File: config.mk
export PLATFORM = ihp-sg13g2
export DESIGN_NAME = uart_tx_engine_flat
export DESIGN_NICKNAME = d
export VERILOG_FILES = /design/src/rtl/uart_pkg.sv /design/src/rtl/uart_tx_engine_if.sv /design/src/rtl/uart_baud_cnt.sv /design/src/rtl/uart_tx_engine.sv /design/src/flat_wrapper.sv
export SDC_FILE = /design/constraint.sdc
export NUM_CORES = 1
export LEC_CHECK = 0
export BUFFER_PORTS_ARGS = -buffer_cell sg13g2_buf_2
export CAP_MARGIN = 20
export CORE_ASPECT_RATIO = 1.2
export CORE_MARGIN = 25
export CORE_UTILIZATION = 50
export CTS_CLUSTER_DIAMETER = 80
export DETAILED_ROUTE_END_ITERATION = 10
export HOLD_SLACK_MARGIN = 0.15
export PLACE_DENSITY_LB_ADDON = 0.1
export SYNTH_ARGS = -nofsm -noshare
export SYNTH_HDL_FRONTEND = slang
export SYNTH_SLANG_ARGS = --single-unit
export TNS_END_PERCENT = 5
File: constraint.sdc
create_clock -name clk_i -period 1.7 [get_ports clk_i]
set_input_delay 0 -clock clk_i [delete_from_list [all_inputs] [get_ports clk_i]]
set_output_delay 0 -clock clk_i [all_outputs]
set_load 0.1 [all_outputs]
File: src/rtl/uart_pkg.sv
`default_nettype none
// ============================================================================
//  Module   : uart_pkg
//  Purpose  : Shared types and constants for the UART transmit/receive path.
//             Holds the FSM state type, default widths and the stop-bit
//             normalisation helper.
//  Ports    : none (package)
//  Revision : 1.0 - initial release
// ============================================================================
package uart_pkg;

  localparam int         UART_DATA_BITS = 8;
  localparam int         UART_CBP_W     = 16;
  localparam logic [1:0] STOP_DEFAULT   = 2'd1;

  typedef enum logic [1:0] {
    IDLE  = 2'd0,
    START = 2'd1,
    DATA  = 2'd2,
    STOP  = 2'd3
  } tx_state_t;

  // A stop count of zero is not a legal frame; fall back to one stop bit.
  function automatic logic [1:0] eff_stop(input logic [1:0] stop_bits);
    return (stop_bits == 2'd0) ? STOP_DEFAULT : stop_bits;
  endfunction

endpackage
`default_nettype wire

File: src/rtl/uart_tx_engine_if.sv
`default_nettype none
// ============================================================================
//  Module   : uart_tx_engine_if
//  Purpose  : Bundle between the UART register block and the TX engine.
//  Signals  : cbp_i       clocks per bit          (register block -> engine)
//             stop_bits_i stop-bit count          (register block -> engine)
//             tx_data_i   byte to send            (register block -> engine)
//             tx_start_i  cfg start bit           (register block -> engine)
//             tx_o        serial line             (engine -> outside)
//             tx_busy_o   frame in progress       (engine -> register block)
//             tx_done_o   sticky frame-done flag  (engine -> register block)
//  Modports : master = register block side, slave = engine side
//  Revision : 1.0 - initial release
// ============================================================================
interface uart_tx_engine_if
  import uart_pkg::*;
#(
  parameter int DATA_BITS = UART_DATA_BITS,
  parameter int CBP_W     = UART_CBP_W
);
  logic [CBP_W-1:0]     cbp_i;
  logic [1:0]           stop_bits_i;
  logic [DATA_BITS-1:0] tx_data_i;
  logic                 tx_start_i;
  logic                 tx_o;
  logic                 tx_busy_o;
  logic                 tx_done_o;

  modport master (
    output cbp_i, stop_bits_i, tx_data_i, tx_start_i,
    input  tx_o, tx_busy_o, tx_done_o
  );

  modport slave (
    input  cbp_i, stop_bits_i, tx_data_i, tx_start_i,
    output tx_o, tx_busy_o, tx_done_o
  );
endinterface
`default_nettype wire

File: src/rtl/uart_baud_cnt.sv
`default_nettype none
// ============================================================================
//  Module   : uart_baud_cnt
//  Purpose  : Loadable bit-period down-counter. Ticks while at zero and
//             reloads on the same edge, so consecutive bit periods butt up
//             against each other with no drift.
//  Ports    : clk_i      system clock
//             rst_i      synchronous active-high reset
//             en_i       count enable
//             load_i     load load_val_i (wins over counting)
//             load_val_i reload value (clocks per bit minus one)
//             tick_o     high on the last cycle of a bit period
//  Revision : 1.0 - initial release
// ============================================================================
module uart_baud_cnt
  import uart_pkg::*;
#(
  parameter int CNT_W = UART_CBP_W
) (
  input  wire logic             clk_i,
  input  wire logic             rst_i,
  input  wire logic             en_i,
  input  wire logic             load_i,
  input  wire logic [CNT_W-1:0] load_val_i,
  output logic                  tick_o
);

  logic [CNT_W-1:0] r_cnt;

  always_ff @(posedge clk_i) begin
    if (rst_i) begin
      r_cnt <= '0;
    end else if (load_i) begin
      r_cnt <= load_val_i;
    end else if (en_i) begin
      if (r_cnt == '0) begin
        r_cnt <= load_val_i;
      end else begin
        r_cnt <= r_cnt - 1'b1;
      end
    end
  end

  assign tick_o = en_i & (r_cnt == '0);

endmodule
`default_nettype wire

File: src/rtl/uart_tx_engine.sv
`default_nettype none
// ============================================================================
//  Module   : uart_tx_engine
//  Purpose  : UART serial transmitter, LSB first, 8N1..8N3 framing. A rising
//             edge on tx_start_i in IDLE latches the frame settings and sends
//             one frame; tx_done_o is a sticky completion flag.
//  Ports    : clk_i  system clock
//             rst_i  synchronous active-high reset (also aborts a frame)
//             bus    uart_tx_engine_if.slave (cbp, stop bits, data, start in;
//                    tx line, busy, done out)
//  Revision : 1.0 - initial release
// ============================================================================
module uart_tx_engine
  import uart_pkg::*;
#(
  parameter int DATA_BITS = UART_DATA_BITS,
  parameter int CBP_W     = UART_CBP_W
) (
  input  wire logic       clk_i,
  input  wire logic       rst_i,
  uart_tx_engine_if.slave bus
);

  localparam int             IDX_W      = (DATA_BITS > 1) ? $clog2(DATA_BITS) : 1;
  localparam logic [IDX_W-1:0] c_last_idx = IDX_W'(DATA_BITS - 1);

  tx_state_t            r_state;
  logic                 r_start_q;
  logic [CBP_W-1:0]     r_cbp;
  logic [1:0]           r_stop;
  logic [DATA_BITS-1:0] r_shift;
  logic [IDX_W-1:0]     r_bit_idx;
  logic [1:0]           r_stop_cnt;
  logic                 r_tx;
  logic                 r_busy;
  logic                 r_done;

  logic                 w_req;
  logic                 w_accept;
  logic [CBP_W-1:0]     w_cbp_in;
  logic [CBP_W-1:0]     w_load_val;
  logic                 w_tick;

  assign w_req    = bus.tx_start_i & ~r_start_q;
  assign w_accept = w_req & (r_state == IDLE);
  assign w_cbp_in = (bus.cbp_i == '0) ? CBP_W'(1) : bus.cbp_i;

  // On the accept cycle the shadow register is not yet loaded, so the
  // counter takes its first period straight from the input.
  assign w_load_val = w_accept ? (w_cbp_in - CBP_W'(1)) : (r_cbp - CBP_W'(1));

  uart_baud_cnt #(
    .CNT_W (CBP_W)
  ) u_baud_cnt (
    .clk_i      (clk_i),
    .rst_i      (rst_i),
    .en_i       (r_state != IDLE),
    .load_i     (w_accept),
    .load_val_i (w_load_val),
    .tick_o     (w_tick)
  );

  always_ff @(posedge clk_i) begin
    if (rst_i) begin
      r_state    <= IDLE;
      r_start_q  <= 1'b0;
      r_cbp      <= '0;
      r_stop     <= '0;
      r_shift    <= '0;
      r_bit_idx  <= '0;
      r_stop_cnt <= '0;
      r_tx       <= 1'b1;
      r_busy     <= 1'b0;
      r_done     <= 1'b0;
    end else begin
      r_start_q <= bus.tx_start_i;
      case (r_state)
        IDLE: begin
          r_tx <= 1'b1;
          if (w_accept) begin
            r_cbp      <= w_cbp_in;
            r_stop     <= eff_stop(bus.stop_bits_i);
            r_shift    <= bus.tx_data_i;
            r_bit_idx  <= '0;
            r_stop_cnt <= '0;
            r_tx       <= 1'b0;
            r_busy     <= 1'b1;
            r_done     <= 1'b0;
            r_state    <= START;
          end
        end
        START: begin
          if (w_tick) begin
            r_tx    <= r_shift[0];
            r_shift <= r_shift >> 1;
            r_state <= DATA;
          end
        end
        DATA: begin
          if (w_tick) begin
            if (r_bit_idx == c_last_idx) begin
              r_tx    <= 1'b1;
              r_state <= STOP;
            end else begin
              r_tx      <= r_shift[0];
              r_shift   <= r_shift >> 1;
              r_bit_idx <= r_bit_idx + 1'b1;
            end
          end
        end
        STOP: begin
          if (w_tick) begin
            if (r_stop_cnt == (r_stop - 2'd1)) begin
              r_busy  <= 1'b0;
              r_done  <= 1'b1;
              r_tx    <= 1'b1;
              r_state <= IDLE;
            end else begin
              r_stop_cnt <= r_stop_cnt + 2'd1;
            end
          end
        end
        default: r_state <= IDLE;
      endcase
    end
  end

  assign bus.tx_o      = r_tx;
  assign bus.tx_busy_o = r_busy;
  assign bus.tx_done_o = r_done;

endmodule
`default_nettype wire
File: src/flat_wrapper.sv
// flat-port wrapper written by rule: the top's interface ports become plain ports
module uart_tx_engine_flat import uart_pkg::*;
#(
  parameter int DATA_BITS = UART_DATA_BITS,
  parameter int CBP_W     = UART_CBP_W
)
  (clk_i, rst_i, bus_cbp_i, bus_stop_bits_i, bus_tx_data_i, bus_tx_start_i, bus_tx_o, bus_tx_busy_o, bus_tx_done_o);
  uart_tx_engine_if #(.DATA_BITS(DATA_BITS), .CBP_W(CBP_W)) bus_i ();
  input  wire logic clk_i;
  input  wire logic rst_i;
  input wire logic [$bits(bus_i.cbp_i)-1:0] bus_cbp_i;
  input wire logic [$bits(bus_i.stop_bits_i)-1:0] bus_stop_bits_i;
  input wire logic [$bits(bus_i.tx_data_i)-1:0] bus_tx_data_i;
  input wire logic [$bits(bus_i.tx_start_i)-1:0] bus_tx_start_i;
  output wire logic [$bits(bus_i.tx_o)-1:0] bus_tx_o;
  output wire logic [$bits(bus_i.tx_busy_o)-1:0] bus_tx_busy_o;
  output wire logic [$bits(bus_i.tx_done_o)-1:0] bus_tx_done_o;
  assign bus_i.cbp_i = bus_cbp_i;
  assign bus_i.stop_bits_i = bus_stop_bits_i;
  assign bus_i.tx_data_i = bus_tx_data_i;
  assign bus_i.tx_start_i = bus_tx_start_i;
  assign bus_tx_o = bus_i.tx_o;
  assign bus_tx_busy_o = bus_i.tx_busy_o;
  assign bus_tx_done_o = bus_i.tx_done_o;
  uart_tx_engine #(.DATA_BITS(DATA_BITS), .CBP_W(CBP_W)) u_core (.clk_i(clk_i), .rst_i(rst_i), .bus(bus_i));
endmodule
== Word-level counts from Yosys, hierarchy flattened ==
Cells that the tools add are included.

* Flip-flop bits (word level): 53
* Input bits: 29
* Output and inout port bits: 3

* Add/sub/neg operators: 6
* Equality and inequality tests: 13
* Mux-type cells: 39
* Bitwise logic cells: 4
* Reductions and logical operators: 16

{| class="wikitable"
|+ Operator list
! kind !! count
|-
| $mux 16 || 5
|-
| $sub 16x1->16 const B || 3
|-
| $logic_not 16->1 || 2
|-
| $mux 8 || 4
|-
| $pmux 8 s3 || 1
|-
| $mux 2 || 10
|-
| $reduce_and 4->1 || 4
|-
| $mux 1 || 10
|-
| $ne 2x2->1 const B || 5
|-
| $mux 3 || 3
|-
| $pmux 2 s4 || 1
|-
| $reduce_bool 2->1 || 4
|-
| $ne 2x1->1 const B || 3
|-
| $pmux 3 s2 || 1
|-
| $reduce_and 6->1 || 1
|-
| $reduce_and 5->1 || 1
|-
| $eq 2x2->1 const B || 2
|-
| $logic_not 2->1 || 2
|-
| $pmux 1 s2 || 2
|-
| $pmux 1 s4 || 1
|-
| $pmux 2 s2 || 1
|-
| $add 3x1->3 const B || 1
|-
| $and 1x1->1 || 3
|-
| $eq 3x3->1 const B || 1
|-
| other kinds (7) || 7
|}

== Logic depth before layout (Yosys ltp) ==
Gate-level depths: netlist of the first run.

* Depth after elaboration: 7
* Depth in mapped cells: 10
* Gate-level depth less buffers: 6

== Cells and area by module ==
From an unflattened synthesis of the first run, not the netlist that was laid out.

* Cell total of the unflattened synthesis: 419
* Area total of the unflattened synthesis: 6270.3 sq um

{| class="wikitable"
|+ Modules (own cells, without submodules)
! module !! times used !! cells an instance !! area each (sq um)
|-
| uart_tx_engine || 1 || 302 || 4463.2
|-
| uart_baud_cnt || 1 || 117 || 1807.1
|}

== Worst setup path before layout of the first run ==
OpenSTA, ideal clock, no wires.

* Path kind: register -> register
* Start: register u_core.u_baud_cnt.r_cnt[0]
* End: register u_core.r_shift[1]
* Library setup time: 0.125 ns
* Data arrival time: 1.193 ns
* Data required time: 1.575 ns
* Setup slack: 0.383 ns
* Cell stages (with the launch flop): 10
* Buffers on the path: 3
* Path through: dfrbpq_1 -> nor4_2 -> and4_1 -> buf_8 -> and2_1 -> buf_8 -> a21oi_2 -> buf_8 -> nand2b_1 -> a21oi_2

* Cells in the longest elaborated chain, start to end: 4
* Elaborated cells between the ends (all ways): 5

{| class="wikitable"
|+ Ends and longest elaborated chain
! item !! RTL line !! RTL
|-
| from (decl) || uart_baud_cnt.sv:28 || <nowiki>logic [CNT_W-1:0] r_cnt;</nowiki>
|-
| from (signal assigned) || uart_baud_cnt.sv:34 || <nowiki>r_cnt <= load_val_i;</nowiki>
|-
| from (signal assigned) || uart_baud_cnt.sv:37 || <nowiki>r_cnt <= load_val_i;</nowiki>
|-
| from (signal assigned) || uart_baud_cnt.sv:39 || <nowiki>r_cnt <= r_cnt - 1'b1;</nowiki>
|-
| $logic_not 16->1 * || uart_baud_cnt.sv:44 || <nowiki>assign tick_o = en_i & (r_cnt == '0);</nowiki>
|-
| $and 1x1->1 * || uart_baud_cnt.sv:44 ||
|-
| $ne 2x2->1 (no line) || n/a ||
|-
| $reduce_and 5->1 (no line) * || n/a ||
|-
| to (signal assigned) || uart_tx_engine.sv:83 || <nowiki>r_shift <= bus.tx_data_i;</nowiki>
|-
| to (signal assigned) || uart_tx_engine.sv:95 || <nowiki>r_shift <= r_shift >> 1;</nowiki>
|-
| to (signal assigned) || uart_tx_engine.sv:106 || <nowiki>r_shift <= r_shift >> 1;</nowiki>
|-
| to (decl) || uart_tx_engine.sv:31 || <nowiki>logic [DATA_BITS-1:0] r_shift;</nowiki>
|}

Mark *: on every way between the ends. The rest lies on a longest branch, timed or not.
A chain may end at the register's enable or synchronous reset.

== Worst setup path after layout of the first run ==
* Start: input bus_cbp_i[12]
* End: register u_core.u_baud_cnt.r_cnt[5]

* Cells in the longest elaborated chain, start to end: 7

{| class="wikitable"
|+ Ends and longest elaborated chain
! item !! RTL line !! RTL
|-
| from (decl) || flat_wrapper.sv:11 || <nowiki>input wire logic [$bits(bus_i.cbp_i)-1:0] bus_cbp_i;</nowiki>
|-
| $logic_not 16->1 * || uart_tx_engine.sv:46 || <nowiki>assign w_cbp_in = (bus.cbp_i == '0) ? CBP_W'(1) : bus.cbp_i;</nowiki>
|-
| $mux 16 * || uart_tx_engine.sv:46 ||
|-
| $sub 16x1->16 * || uart_tx_engine.sv:50 || <nowiki>assign w_load_val = w_accept ? (w_cbp_in - CBP_W'(1)) : (r_cbp - CBP_W'(1));</nowiki>
|-
| $mux 16 * || uart_tx_engine.sv:50 ||
|-
| $mux 16 || uart_baud_cnt.sv:36 || <nowiki>if (r_cnt == '0) begin</nowiki>
|-
| $mux 16 || uart_baud_cnt.sv:35 || <nowiki>end else if (en_i) begin</nowiki>
|-
| $mux 16 * || uart_baud_cnt.sv:33 || <nowiki>end else if (load_i) begin</nowiki>
|}

Mark *: on every way between the ends. The rest lies on a longest branch, timed or not. The select of a mux whose other input is x is not followed.

==> impl_results.html, run 1 <==
<table>
<tr><th>Metric</th><th>Value</th></tr>
<tr><th colspan="2">Power and ir drop</th></tr>
<tr><td>Power density of the placed cells</td><td>632.2 nW/µm²</td></tr>
<tr><td>Sequential share of power</td><td>46.6%</td></tr>
<tr><td>Fraction of power spent switching nets</td><td>34.15%</td></tr>
<tr><td>Leak Pwr</td><td>335.8 nW</td></tr>
<tr><td>Part of the power in combinational logic</td><td>43.1%</td></tr>
<tr><td>Switching power</td><td>0.001615 W</td></tr>
<tr><td>Total internal power</td><td>0.003113 W</td></tr>
<tr><td>Clk pwr share</td><td>10.4%</td></tr>
<tr><td>Maximum resistive drop on vdd</td><td>7.112 mV</td></tr>
<tr><th colspan="2">Timing</th></tr>
<tr><td>Final critical delay including setup and external delays</td><td>1.599 ns</td></tr>
<tr><td>Transition at the pin with the smallest max-transition slack</td><td>0.3503 ns</td></tr>
<tr><td>Max-fanout violation count</td><td>0</td></tr>
<tr><td>Final Hold Fails</td><td>0</td></tr>
<tr><td>Clock Skew</td><td>0.01222 ns</td></tr>
<tr><td>Max Freq</td><td>0.6256 GHz</td></tr>
<tr><td>Worst slew margin</td><td>86.03%</td></tr>
<tr><td>Period Utilization, post-route</td><td>94.03%</td></tr>
<tr><td>Setup TNS after final layout</td><td>0 ns</td></tr>
<tr><td>Setup Viol. Count Final</td><td>0</td></tr>
<tr><td>Total count of max-transition violations in the final report</td><td>0</td></tr>
<tr><td>Unrepaired setup endpoints after global routing</td><td>no</td></tr>
<tr><th colspan="2">Die</th></tr>
<tr><td>Die Span X</td><td>152.2 µm</td></tr>
<tr><td>Core Region</td><td>12,310 µm²</td></tr>
<tr><td>Die outline area</td><td>26,290 µm²</td></tr>
<tr><td>Initial standard-cell utilization of the core</td><td>50.94%</td></tr>
<tr><td>Num ports</td><td>32</td></tr>
<tr><td>Die extent in y</td><td>172.7 µm</td></tr>
<tr><td>Well-Tap Cells</td><td>0</td></tr>
<tr><td>Number of cell rows</td><td>32</td></tr>
<tr><th colspan="2">Cells and area</th></tr>
<tr><td>Antenna diodes</td><td>0</td></tr>
<tr><td>Area growth syn-to-layout</td><td>19.27%</td></tr>
<tr><td>Share of post-route cells with drive strength above 1</td><td>10.95%</td></tr>
<tr><td>Final net count</td><td>567</td></tr>
<tr><td>Post-layout utilization of the core</td><td>60.76%</td></tr>
<tr><th colspan="2">Routing</th></tr>
<tr><td>Routed length on Metal2</td><td>6923 µm</td></tr>
<tr><td>Wire length on Metal3</td><td>5011 µm</td></tr>
<tr><td>Detailed-route wire length</td><td>12,970 µm</td></tr>
<tr><td>Overall via count from detail_route</td><td>3,285</td></tr>
<tr><td>1st-iter DRT viols</td><td>262</td></tr>
<tr><td>Pre-antenna DRT Iters</td><td>4</td></tr>
<tr><td>WL Metal4</td><td>1027 µm</td></tr>
<tr><td>Wire length per cell</td><td>24.06 µm</td></tr>
<tr><td>Detail-routed via count per cell</td><td>6.095</td></tr>
<tr><td>Detailed-route DRC error count</td><td>0</td></tr>
<tr><td>Remaining antenna violation count after routing</td><td>0</td></tr>
<tr><th colspan="2">Synth</th></tr>
<tr><td>Post-synthesis instance total</td><td>410</td></tr>
<tr><td>Distinct cell type count after synthesis</td><td>36</td></tr>
<tr><td>Number of synthesized register bits</td><td>53</td></tr>
<tr><td>Warnings, synthesis</td><td>1</td></tr>
<tr><td>Register area share after synthesis</td><td>41.41%</td></tr>
<tr><td>Cell taking the most area after synthesis</td><td>dfrbpq_1</td></tr>
<tr><td>Mean area per synthesized cell</td><td>15.29 µm²</td></tr>
<tr><td>Post-synthesis instance area</td><td>6271 µm²</td></tr>
<tr><td>Top post-synthesis cells by area</td><td>dfrbpq_1, a21oi_1, o21ai_1</td></tr>
<tr><td>Synth top area share</td><td>41.41%</td></tr>
<tr><th colspan="2">Clock tree</th></tr>
<tr><td>Clock Tree Buf Depth</td><td>2</td></tr>
<tr><td>TritonCTS clock tree</td><td>done</td></tr>
<tr><td>Root buffer cell</td><td>buf_4</td></tr>
<tr><td>Depth of the CTS H-tree</td><td>3</td></tr>
<tr><td>Clock Pin Slew Worst Setup and Hold Paths</td><td>0.06 ns</td></tr>
<tr><td>Sink Count</td><td>53</td></tr>
<tr><td>Number of buffers created by CTS</td><td>9</td></tr>
<tr><td>Clock insertion delay at the later pin of the skew report</td><td>0.25 ns</td></tr>
<tr><th colspan="2">GRT</th></tr>
<tr><td>Vias in the first global route</td><td>3,396</td></tr>
<tr><td>Global-route wire length before repair</td><td>20,850 µm</td></tr>
<tr><td>Congestion Overflow GR</td><td>0</td></tr>
<tr><td>Total track usage</td><td>7.004%</td></tr>
<tr><td>Number of antenna violations at the first check in global routing</td><td>0</td></tr>
<tr><td>Maximum number of pins on one net before global-route repair</td><td>9</td></tr>
<tr><th colspan="2">Setup path</th></tr>
<tr><td>Required arrival time at the worst endpoint</td><td>1.83 ns</td></tr>
<tr><td>Cell repeated most along the worst path</td><td>or4_1</td></tr>
<tr><td>Critical path arrival</td><td>1.73 ns</td></tr>
<tr><td>Count of buffer and inverter cells on the critical path</td><td>4</td></tr>
<tr><td>Critical path start-end classification</td><td>in2reg</td></tr>
<tr><td>Slowest stage cell, crit path</td><td>dlygate4sd3_1</td></tr>
<tr><td>Family with the most delay on the worst path</td><td>buffers and inverters</td></tr>
<tr><td>Critical Path Sink Type</td><td>register</td></tr>
<tr><td>Worst-case register-to-register setup slack</td><td>0.17 ns</td></tr>
<tr><td>Kind of start point of the critical path</td><td>input pin</td></tr>
<tr><td>Delay of the slowest cell on the worst path</td><td>0.36 ns</td></tr>
<tr><td>Cells along the critical path</td><td>dlygate4sd3_1, buf_2, or4_1, or4_1, a22oi_1, buf_1, inv_1, a221oi_1, a21oi_1</td></tr>
<tr><td>Largest fanout of any net on the critical path</td><td>6</td></tr>
<tr><th colspan="2">Placed design</th></tr>
<tr><td>Port Buffer Count</td><td>31</td></tr>
<tr><td>Half-perimeter wire length of the detailed placement result</td><td>9838 µm</td></tr>
<tr><td>Final weighted congestion in routability-driven placement</td><td>0.5312</td></tr>
<tr><th colspan="2">Outcome</th></tr>
<tr><td>Status</td><td>complete, no violations</td></tr>
<tr><th colspan="2">Min path</th></tr>
<tr><td>Path type of the worst min-delay path</td><td>in2reg</td></tr>
<tr><th colspan="2">Run</th></tr>
<tr><td>Max cap viols</td><td>0</td></tr>
</table>
==> routing by layer <==
layer	track usage, %	vias up	part of all wire [%]
Metal1	-	1692	-
Metal2	19.10	1469	53
Metal3	9.390	120	39
Metal4	1.015	4	7.9
Metal5	0	-	0.031
==> final timing paths <==
path                                                 start                          to  depth (start not counted)
worst max-delay path                         bus_cbp_i[12]  u_core.u_baud_cnt.r_cnt[5]                          9
worst min-delay path                          bus_cbp_i[6]  u_core.u_baud_cnt.r_cnt[7]                          6
worst min register to register           u_core.r_shift[5]           u_core.r_shift[5]                          2
worst max register to register  u_core.u_baud_cnt.r_cnt[0]        u_core.bus.tx_busy_o                          7
==> worst register-to-register path, delay by kind of cell, from the launching register on <==
| kind | cells | stage delay, ns |
|---|---|---|
| flip-flops | 1 | 0.24 |
| buffers and inverters | 1 | 0.16 |
| AO/OA/AOI/OAI | 1 | 0.07 |
| AND/OR/NAND/NOR | 5 | 0.93 |
==> final cells by class <==
| class | instances | area (µm²) |
|---|---|---|
| clock buffer | 9 | 130.6 |
| clock inverter | 3 | 16.33 |
| fill | 670 | 4830 |
| inverter | 12 | 65.32 |
| multi-input combinational | 312 | 3259 |
| sequential | 53 | 2596 |
| tie | 53 | 384.7 |
| timing repair buffer | 97 | 1027 |
==> synth_stat cells (all sizes together) <==
cell type	instances
a21oi	53
dfrbpq	53
o21ai	35
buf	32
nand2	31
nor2	29
nand2b	20
and2	18
mux2	17
inv	12
a21o	11
nor3	11
a22oi	10
nor4	10
nand3	9
or3	8
a221oi	7
nand3b	7
nor2b	6
or4	6
xnor2	6
and3	5
or2	5
and4	4
nand4	2
xor2	2
tiehi	1
==> repair_timing <==
action                                 CTS  global route
gates resized for setup                  0             1
setup endpoints to repair                0             5
endpoints found under the hold margin   44             0
hold buffers                            28             0
setup buffers                            0             3
==> power by group through the flow <==
stage	clock network, W	registers [W]	logic [W]
finish	0.000492	0.00220	0.00204
global route	0.000556	0.00222	0.00226
CTS	0.000509	0.00220	0.00199
detailed placement	0	0.00223	0.00194
global placement	0	0.00222	0.00193
floorplan	0	0.00222	0.00163
==> sequential cells by signal, summed over array words and instances, names as in the netlist <==
signal and cells:
u_core.r_cbp 16, u_core.u_baud_cnt.r_cnt 16, u_core.r_shift 8, u_core.r_bit_idx 3, u_core.r_state 2, u_core.r_stop 2
u_core.r_stop_cnt 2, u_core.bus.tx_busy_o 1, u_core.bus.tx_done_o 1, u_core.bus.tx_o 1, u_core.r_start_q 1
==> cells in the final DEF, fill, tap and decap left out, types with 2 or more instances in the layout <==
master / synthesis / routed
buf_2: 6 / 34
a221oi_1: 7 / 7
a21o_1: 10 / 10
or4_1: 6 / 6
and2_1: 18 / 18
mux2_1: 17 / 17
a22oi_1: 10 / 10
xnor2_1: 6 / 6
nand3_1: 9 / 9
nor4_2: 4 / 4
buf_4: 5 / 10
nor2_1: 27 / 27
nand4_1: 2 / 2
nand2_1: 30 / 30
or3_1: 8 / 8
buf_1: 17 / 34
nor2_2: 2 / 2
nand2b_1: 20 / 20
a21oi_2: 4 / 4
dfrbpq_1: 53 / 53
a21oi_1: 49 / 49
and4_1: 4 / 3
or2_1: 5 / 5
and3_1: 5 / 5
nand3b_1: 7 / 7
dlygate4sd3_1: 0 / 28
tiehi: 1 / 53
inv_1: 12 / 15
nor2b_1: 6 / 6
nor3_1: 9 / 9
nor3_2: 2 / 2
xor2_1: 2 / 2
o21ai_1: 35 / 35
nor4_1: 6 / 6
==> kinds of logic after synthesis <==
group	count (synthesis)	synth area share [%]
AND/OR/NAND/NOR	171	26.48
AO/OA/AOI/OAI	116	18.69
flip-flops	53	41.41
buffers and inverters	44	6.540
multiplexers	17	4.919
XOR/XNOR	8	1.852
other	1	0.1157
==> through the flow <==
stage / std cells / hold WS, ns / area [µm²] / total power, W / setup slack [ns]
detailed placement: 496 / 0.1562 / 6851 / 0.004173 / 0.08783
global route: 539 / 0.1824 / 7479 / 0.005035 / 0.01742
global placement: 496 / 0.1554 / 6851 / 0.004151 / 0.1090
finish: 539 / 0.1959 / 7479 / 0.004728 / 0.1015
CTS: 536 / 0.1769 / 7455 / 0.004701 / 0.01641
floorplan: 462 / 0.09013 / 6648 / 0.003846 / 0.3825
No activity file was read; power rests on OpenSTA's default activity.
==> run 2: changes to the inputs <==
Settings changed: CTS_CLUSTER_DIAMETER 80 to not set, PLACE_DENSITY set to 0.7, PLACE_DENSITY_LB_ADDON 0.1 to not set.
==> run 2 against run 1 <==
First-iteration DRC count down 11%. Combinational power about the same. Largest power group unchanged. Critical path type unchanged. Flip-flop and latch count unchanged. Highest routed layer unchanged. Global-route usage down 0.19 points. Sequential power about the same.
==> impl_results.html, run 2 (synthesis gave the netlist of run 1 again) <==
<table>
<tr><th>Metric</th><th>Value</th></tr>
<tr><th colspan="2">Timing</th></tr>
<tr><td>Total count of max-transition violations in the final report</td><td>0 (unchanged)</td></tr>
<tr><td>Setup TNS after final layout</td><td>0 ns (unchanged)</td></tr>
<tr><td>Setup Viol. Count Final</td><td>0 (unchanged)</td></tr>
<tr><td>Unrepaired setup endpoints after global routing</td><td>no</td></tr>
<tr><td>Final critical delay including setup and external delays</td><td>1.559 ns (-0.03939 ns)</td></tr>
<tr><td>Worst slew margin</td><td>85.17% (-0.86 points)</td></tr>
<tr><td>Max Freq</td><td>0.6414 GHz (+2.5%)</td></tr>
<tr><td>Period Utilization, post-route</td><td>91.71% (-2.3 points)</td></tr>
<tr><td>Clock Skew</td><td>0.006319 ns (-0.005898 ns)</td></tr>
<tr><td>Max-fanout violation count</td><td>0 (unchanged)</td></tr>
<tr><td>Transition at the pin with the smallest max-transition slack</td><td>0.3718 ns (+0.02156 ns)</td></tr>
<tr><td>Final Hold Fails</td><td>0 (unchanged)</td></tr>
<tr><th colspan="2">GRT</th></tr>
<tr><td>Number of antenna violations at the first check in global routing</td><td>0 (unchanged)</td></tr>
<tr><td>Vias in the first global route</td><td>3,232 (-4.8%)</td></tr>
<tr><td>Maximum number of pins on one net before global-route repair</td><td>9 (unchanged)</td></tr>
<tr><td>Congestion Overflow GR</td><td>0 (unchanged)</td></tr>
<tr><td>Total track usage</td><td>6.810% (-0.19 points)</td></tr>
<tr><td>Global-route wire length before repair</td><td>20,660 µm (-0.90%)</td></tr>
<tr><th colspan="2">Routing</th></tr>
<tr><td>Remaining antenna violation count after routing</td><td>0 (unchanged)</td></tr>
<tr><td>Overall via count from detail_route</td><td>3,320 (+1.1%)</td></tr>
<tr><td>1st-iter DRT viols</td><td>232 (-11%)</td></tr>
<tr><td>Detailed-route wire length</td><td>12,850 µm (-0.93%)</td></tr>
<tr><td>Wire length on Metal3</td><td>4848 µm (-3.3%)</td></tr>
<tr><td>Routed length on Metal2</td><td>7002 µm (+1.1%)</td></tr>
<tr><td>Pre-antenna DRT Iters</td><td>4 (unchanged)</td></tr>
<tr><td>WL Metal4</td><td>988 µm (-3.8%)</td></tr>
<tr><td>Detail-routed via count per cell</td><td>6.217 (+2.0%)</td></tr>
<tr><td>Wire length per cell</td><td>24.05 µm (about the same)</td></tr>
<tr><td>Max Used Layer</td><td>Metal5</td></tr>
<tr><td>Detailed-route DRC error count</td><td>0 (unchanged)</td></tr>
<tr><th colspan="2">Die</th></tr>
<tr><td>Die extent in y</td><td>172.7 µm (unchanged)</td></tr>
<tr><td>Initial standard-cell utilization of the core</td><td>50.94% (unchanged)</td></tr>
<tr><td>Number of cell rows</td><td>32 (unchanged)</td></tr>
<tr><td>Num ports</td><td>32 (unchanged)</td></tr>
<tr><td>Die outline area</td><td>26,290 µm² (unchanged)</td></tr>
<tr><td>Well-Tap Cells</td><td>0 (unchanged)</td></tr>
<tr><td>Core Region</td><td>12,310 µm² (unchanged)</td></tr>
<tr><td>Die Span X</td><td>152.2 µm (unchanged)</td></tr>
<tr><th colspan="2">Power and ir drop</th></tr>
<tr><td>Sequential share of power</td><td>46.9% (+0.3 points)</td></tr>
<tr><td>Switching power</td><td>0.001596 W (-1.1%)</td></tr>
<tr><td>Total internal power</td><td>0.003104 W (-0.31%)</td></tr>
<tr><td>Part of the power in combinational logic</td><td>43.1% (about the same)</td></tr>
<tr><td>Leak Pwr</td><td>338.8 nW (+0.90%)</td></tr>
<tr><td>Fraction of power spent switching nets</td><td>33.96% (-0.19 points)</td></tr>
<tr><td>Clk pwr share</td><td>10.1% (-0.3 points)</td></tr>
<tr><td>Power density of the placed cells</td><td>631.5 nW/µm² (-0.11%)</td></tr>
<tr><td>Maximum resistive drop on vdd</td><td>9.788 mV (+38%)</td></tr>
<tr><th colspan="2">Setup path</th></tr>
<tr><td>Cells along the critical path</td><td>dlygate4sd3_1, buf_2, or4_1, or4_1, a22oi_1, buf_1, or4_1, and4_1, o21ai_1</td></tr>
<tr><td>Critical path arrival</td><td>1.68 ns (-0.05 ns)</td></tr>
<tr><td>Critical Path Sink Type</td><td>register</td></tr>
<tr><td>Startpoint of the most critical setup path</td><td>bus_cbp_i[6]</td></tr>
<tr><td>Delay of the slowest cell on the worst path</td><td>0.36 ns (about the same)</td></tr>
<tr><td>Critical path start-end classification</td><td>in2reg</td></tr>
<tr><td>Required arrival time at the worst endpoint</td><td>1.82 ns (about the same)</td></tr>
<tr><td>Count of buffer and inverter cells on the critical path</td><td>3 (-1)</td></tr>
<tr><td>Cell repeated most along the worst path</td><td>or4_1</td></tr>
<tr><td>Slowest stage cell, crit path</td><td>dlygate4sd3_1</td></tr>
<tr><td>Family with the most delay on the worst path</td><td>simple AND/OR/NAND/NOR gates</td></tr>
<tr><td>FF-to-FF Start</td><td>u_core.r_state[1]</td></tr>
<tr><td>Largest fanout of any net on the critical path</td><td>5 (-1)</td></tr>
<tr><td>Kind of start point of the critical path</td><td>input pin</td></tr>
<tr><th colspan="2">Cells and area</th></tr>
<tr><td>Final design area excluding fillers</td><td>7443 µm² (-0.49%)</td></tr>
<tr><td>Largest registers</td><td>u_core.r_cbp (16), u_core.u_baud_cnt.r_cnt (16), u_core.r_shift (8)</td></tr>
<tr><td>Area growth syn-to-layout</td><td>18.69%</td></tr>
<tr><td>Antenna diodes</td><td>0 (unchanged)</td></tr>
<tr><td>Fill cells</td><td>673 (+0.45%)</td></tr>
<tr><td>Total area of multi-input combinational cells</td><td>3259 µm² (unchanged)</td></tr>
<tr><td>Final net count</td><td>562 (-0.88%)</td></tr>
<tr><td>Area occupied by registers</td><td>2596 µm² (unchanged)</td></tr>
<tr><td>Share of post-route cells with drive strength above 1</td><td>11.05% (+0.10 points)</td></tr>
<tr><td>Most frequent cells in the layout</td><td>dfrbpq_1, tiehi, a21oi_1</td></tr>
<tr><th colspan="2">Placed design</th></tr>
<tr><td>Half-perimeter wire length of the detailed placement result</td><td>9976 µm (+1.4%)</td></tr>
<tr><td>Instance area after placement</td><td>6829 µm² (-0.32%)</td></tr>
<tr><td>Port Buffer Count</td><td>31 (unchanged)</td></tr>
<tr><td>Final weighted congestion in routability-driven placement</td><td>0.5312 (unchanged)</td></tr>
<tr><th colspan="2">Clock tree</th></tr>
<tr><td>Number of buffers created by CTS</td><td>9 (unchanged)</td></tr>
<tr><td>Depth of the CTS H-tree</td><td>3 (unchanged)</td></tr>
<tr><td>Sink Count</td><td>53 (unchanged)</td></tr>
<tr><td>Clock insertion delay at the later pin of the skew report</td><td>0.23 ns (-0.02 ns)</td></tr>
<tr><td>Clock Pin Slew Worst Setup and Hold Paths</td><td>0.05 ns (about the same)</td></tr>
<tr><td>TritonCTS clock tree</td><td>done</td></tr>
<tr><td>Clock Tree Buf Depth</td><td>2 (unchanged)</td></tr>
<tr><td>Root buffer cell</td><td>buf_4</td></tr>
<tr><th colspan="2">Min path</th></tr>
<tr><td>Origin of the worst min-delay path</td><td>u_core.r_shift[2]</td></tr>
<tr><td>Path type of the worst min-delay path</td><td>reg2reg</td></tr>
<tr><th colspan="2">Outcome</th></tr>
<tr><td>Status</td><td>complete, no violations</td></tr>
<tr><th colspan="2">Run</th></tr>
<tr><td>Max cap viols</td><td>0 (unchanged)</td></tr>
</table>
==> run 2: final timing paths <==
check	endpoint	slack [ns]	cells past startpoint
max	u_core.u_baud_cnt.r_cnt[11]	0.14	9
min	u_core.r_shift[2]	0.30	2
max reg2reg	u_core.u_baud_cnt.r_cnt[15]	0.19	7
min reg2reg	u_core.r_shift[2]	0.30	2
==> run 2: worst min-delay path: stages (launching register included) <==
cell and delay [ns]:
dfrbpq_1 0.18, nand2_1 0.03, a21oi_1 0.05
==> run 2: power groups by stage <==
stage / Sequential (W) / Combinational [W] / Clock (W)
finish: 0.00220 / 0.00202 / 0.000473
global route: 0.00222 / 0.00223 / 0.000533
CTS: 0.00220 / 0.00199 / 0.000494
detailed placement: 0.00223 / 0.00194 / 0
global placement: 0.00222 / 0.00190 / 0
floorplan: 0.00222 / 0.00163 / 0
==> run 2: per-stage QoR <==
step           power [W]  setup slack [ns]  hold slack (ns)  utilization (%)  std cells
2_1_floorplan   0.003846            0.3825          0.09013                -        462
3_3_place_gp    0.004120            0.1969           0.1807            55.48        493
3_5_place_dp    0.004170            0.1909           0.1855            55.48        493
4_1_cts         0.004690           0.07334           0.3011            60.39        533
5_1_grt         0.004990           0.03719           0.3057            60.47        534
6_report        0.004700            0.1408           0.2973            60.47        534
==> run 2: metal layers <==
metal   global-route usage (%)  up-vias
Metal5                       0        -
Metal4                  0.9442        2
Metal3                   8.903      144
Metal2                   18.92     1487
Metal1                       -     1687
==> run 2: cell type report <==
cell class | count | area share (%)
Clock buffer | 9 | 1.755
Clock inverter | 3 | 0.2194
Inverter | 12 | 0.8776
Multi-Input combinational cell | 312 | 43.78
Sequential cell | 53 | 34.89
Tie cell | 53 | 5.168
Timing Repair Buffer | 92 | 13.31
==> run 2: repair_timing <==
action,in CTS,in global routing
setup buffers,0,1
endpoints found under the hold margin,41,0
hold buffers,28,0
endpoints found under the setup margin,0,3
gates resized for setup,0,1
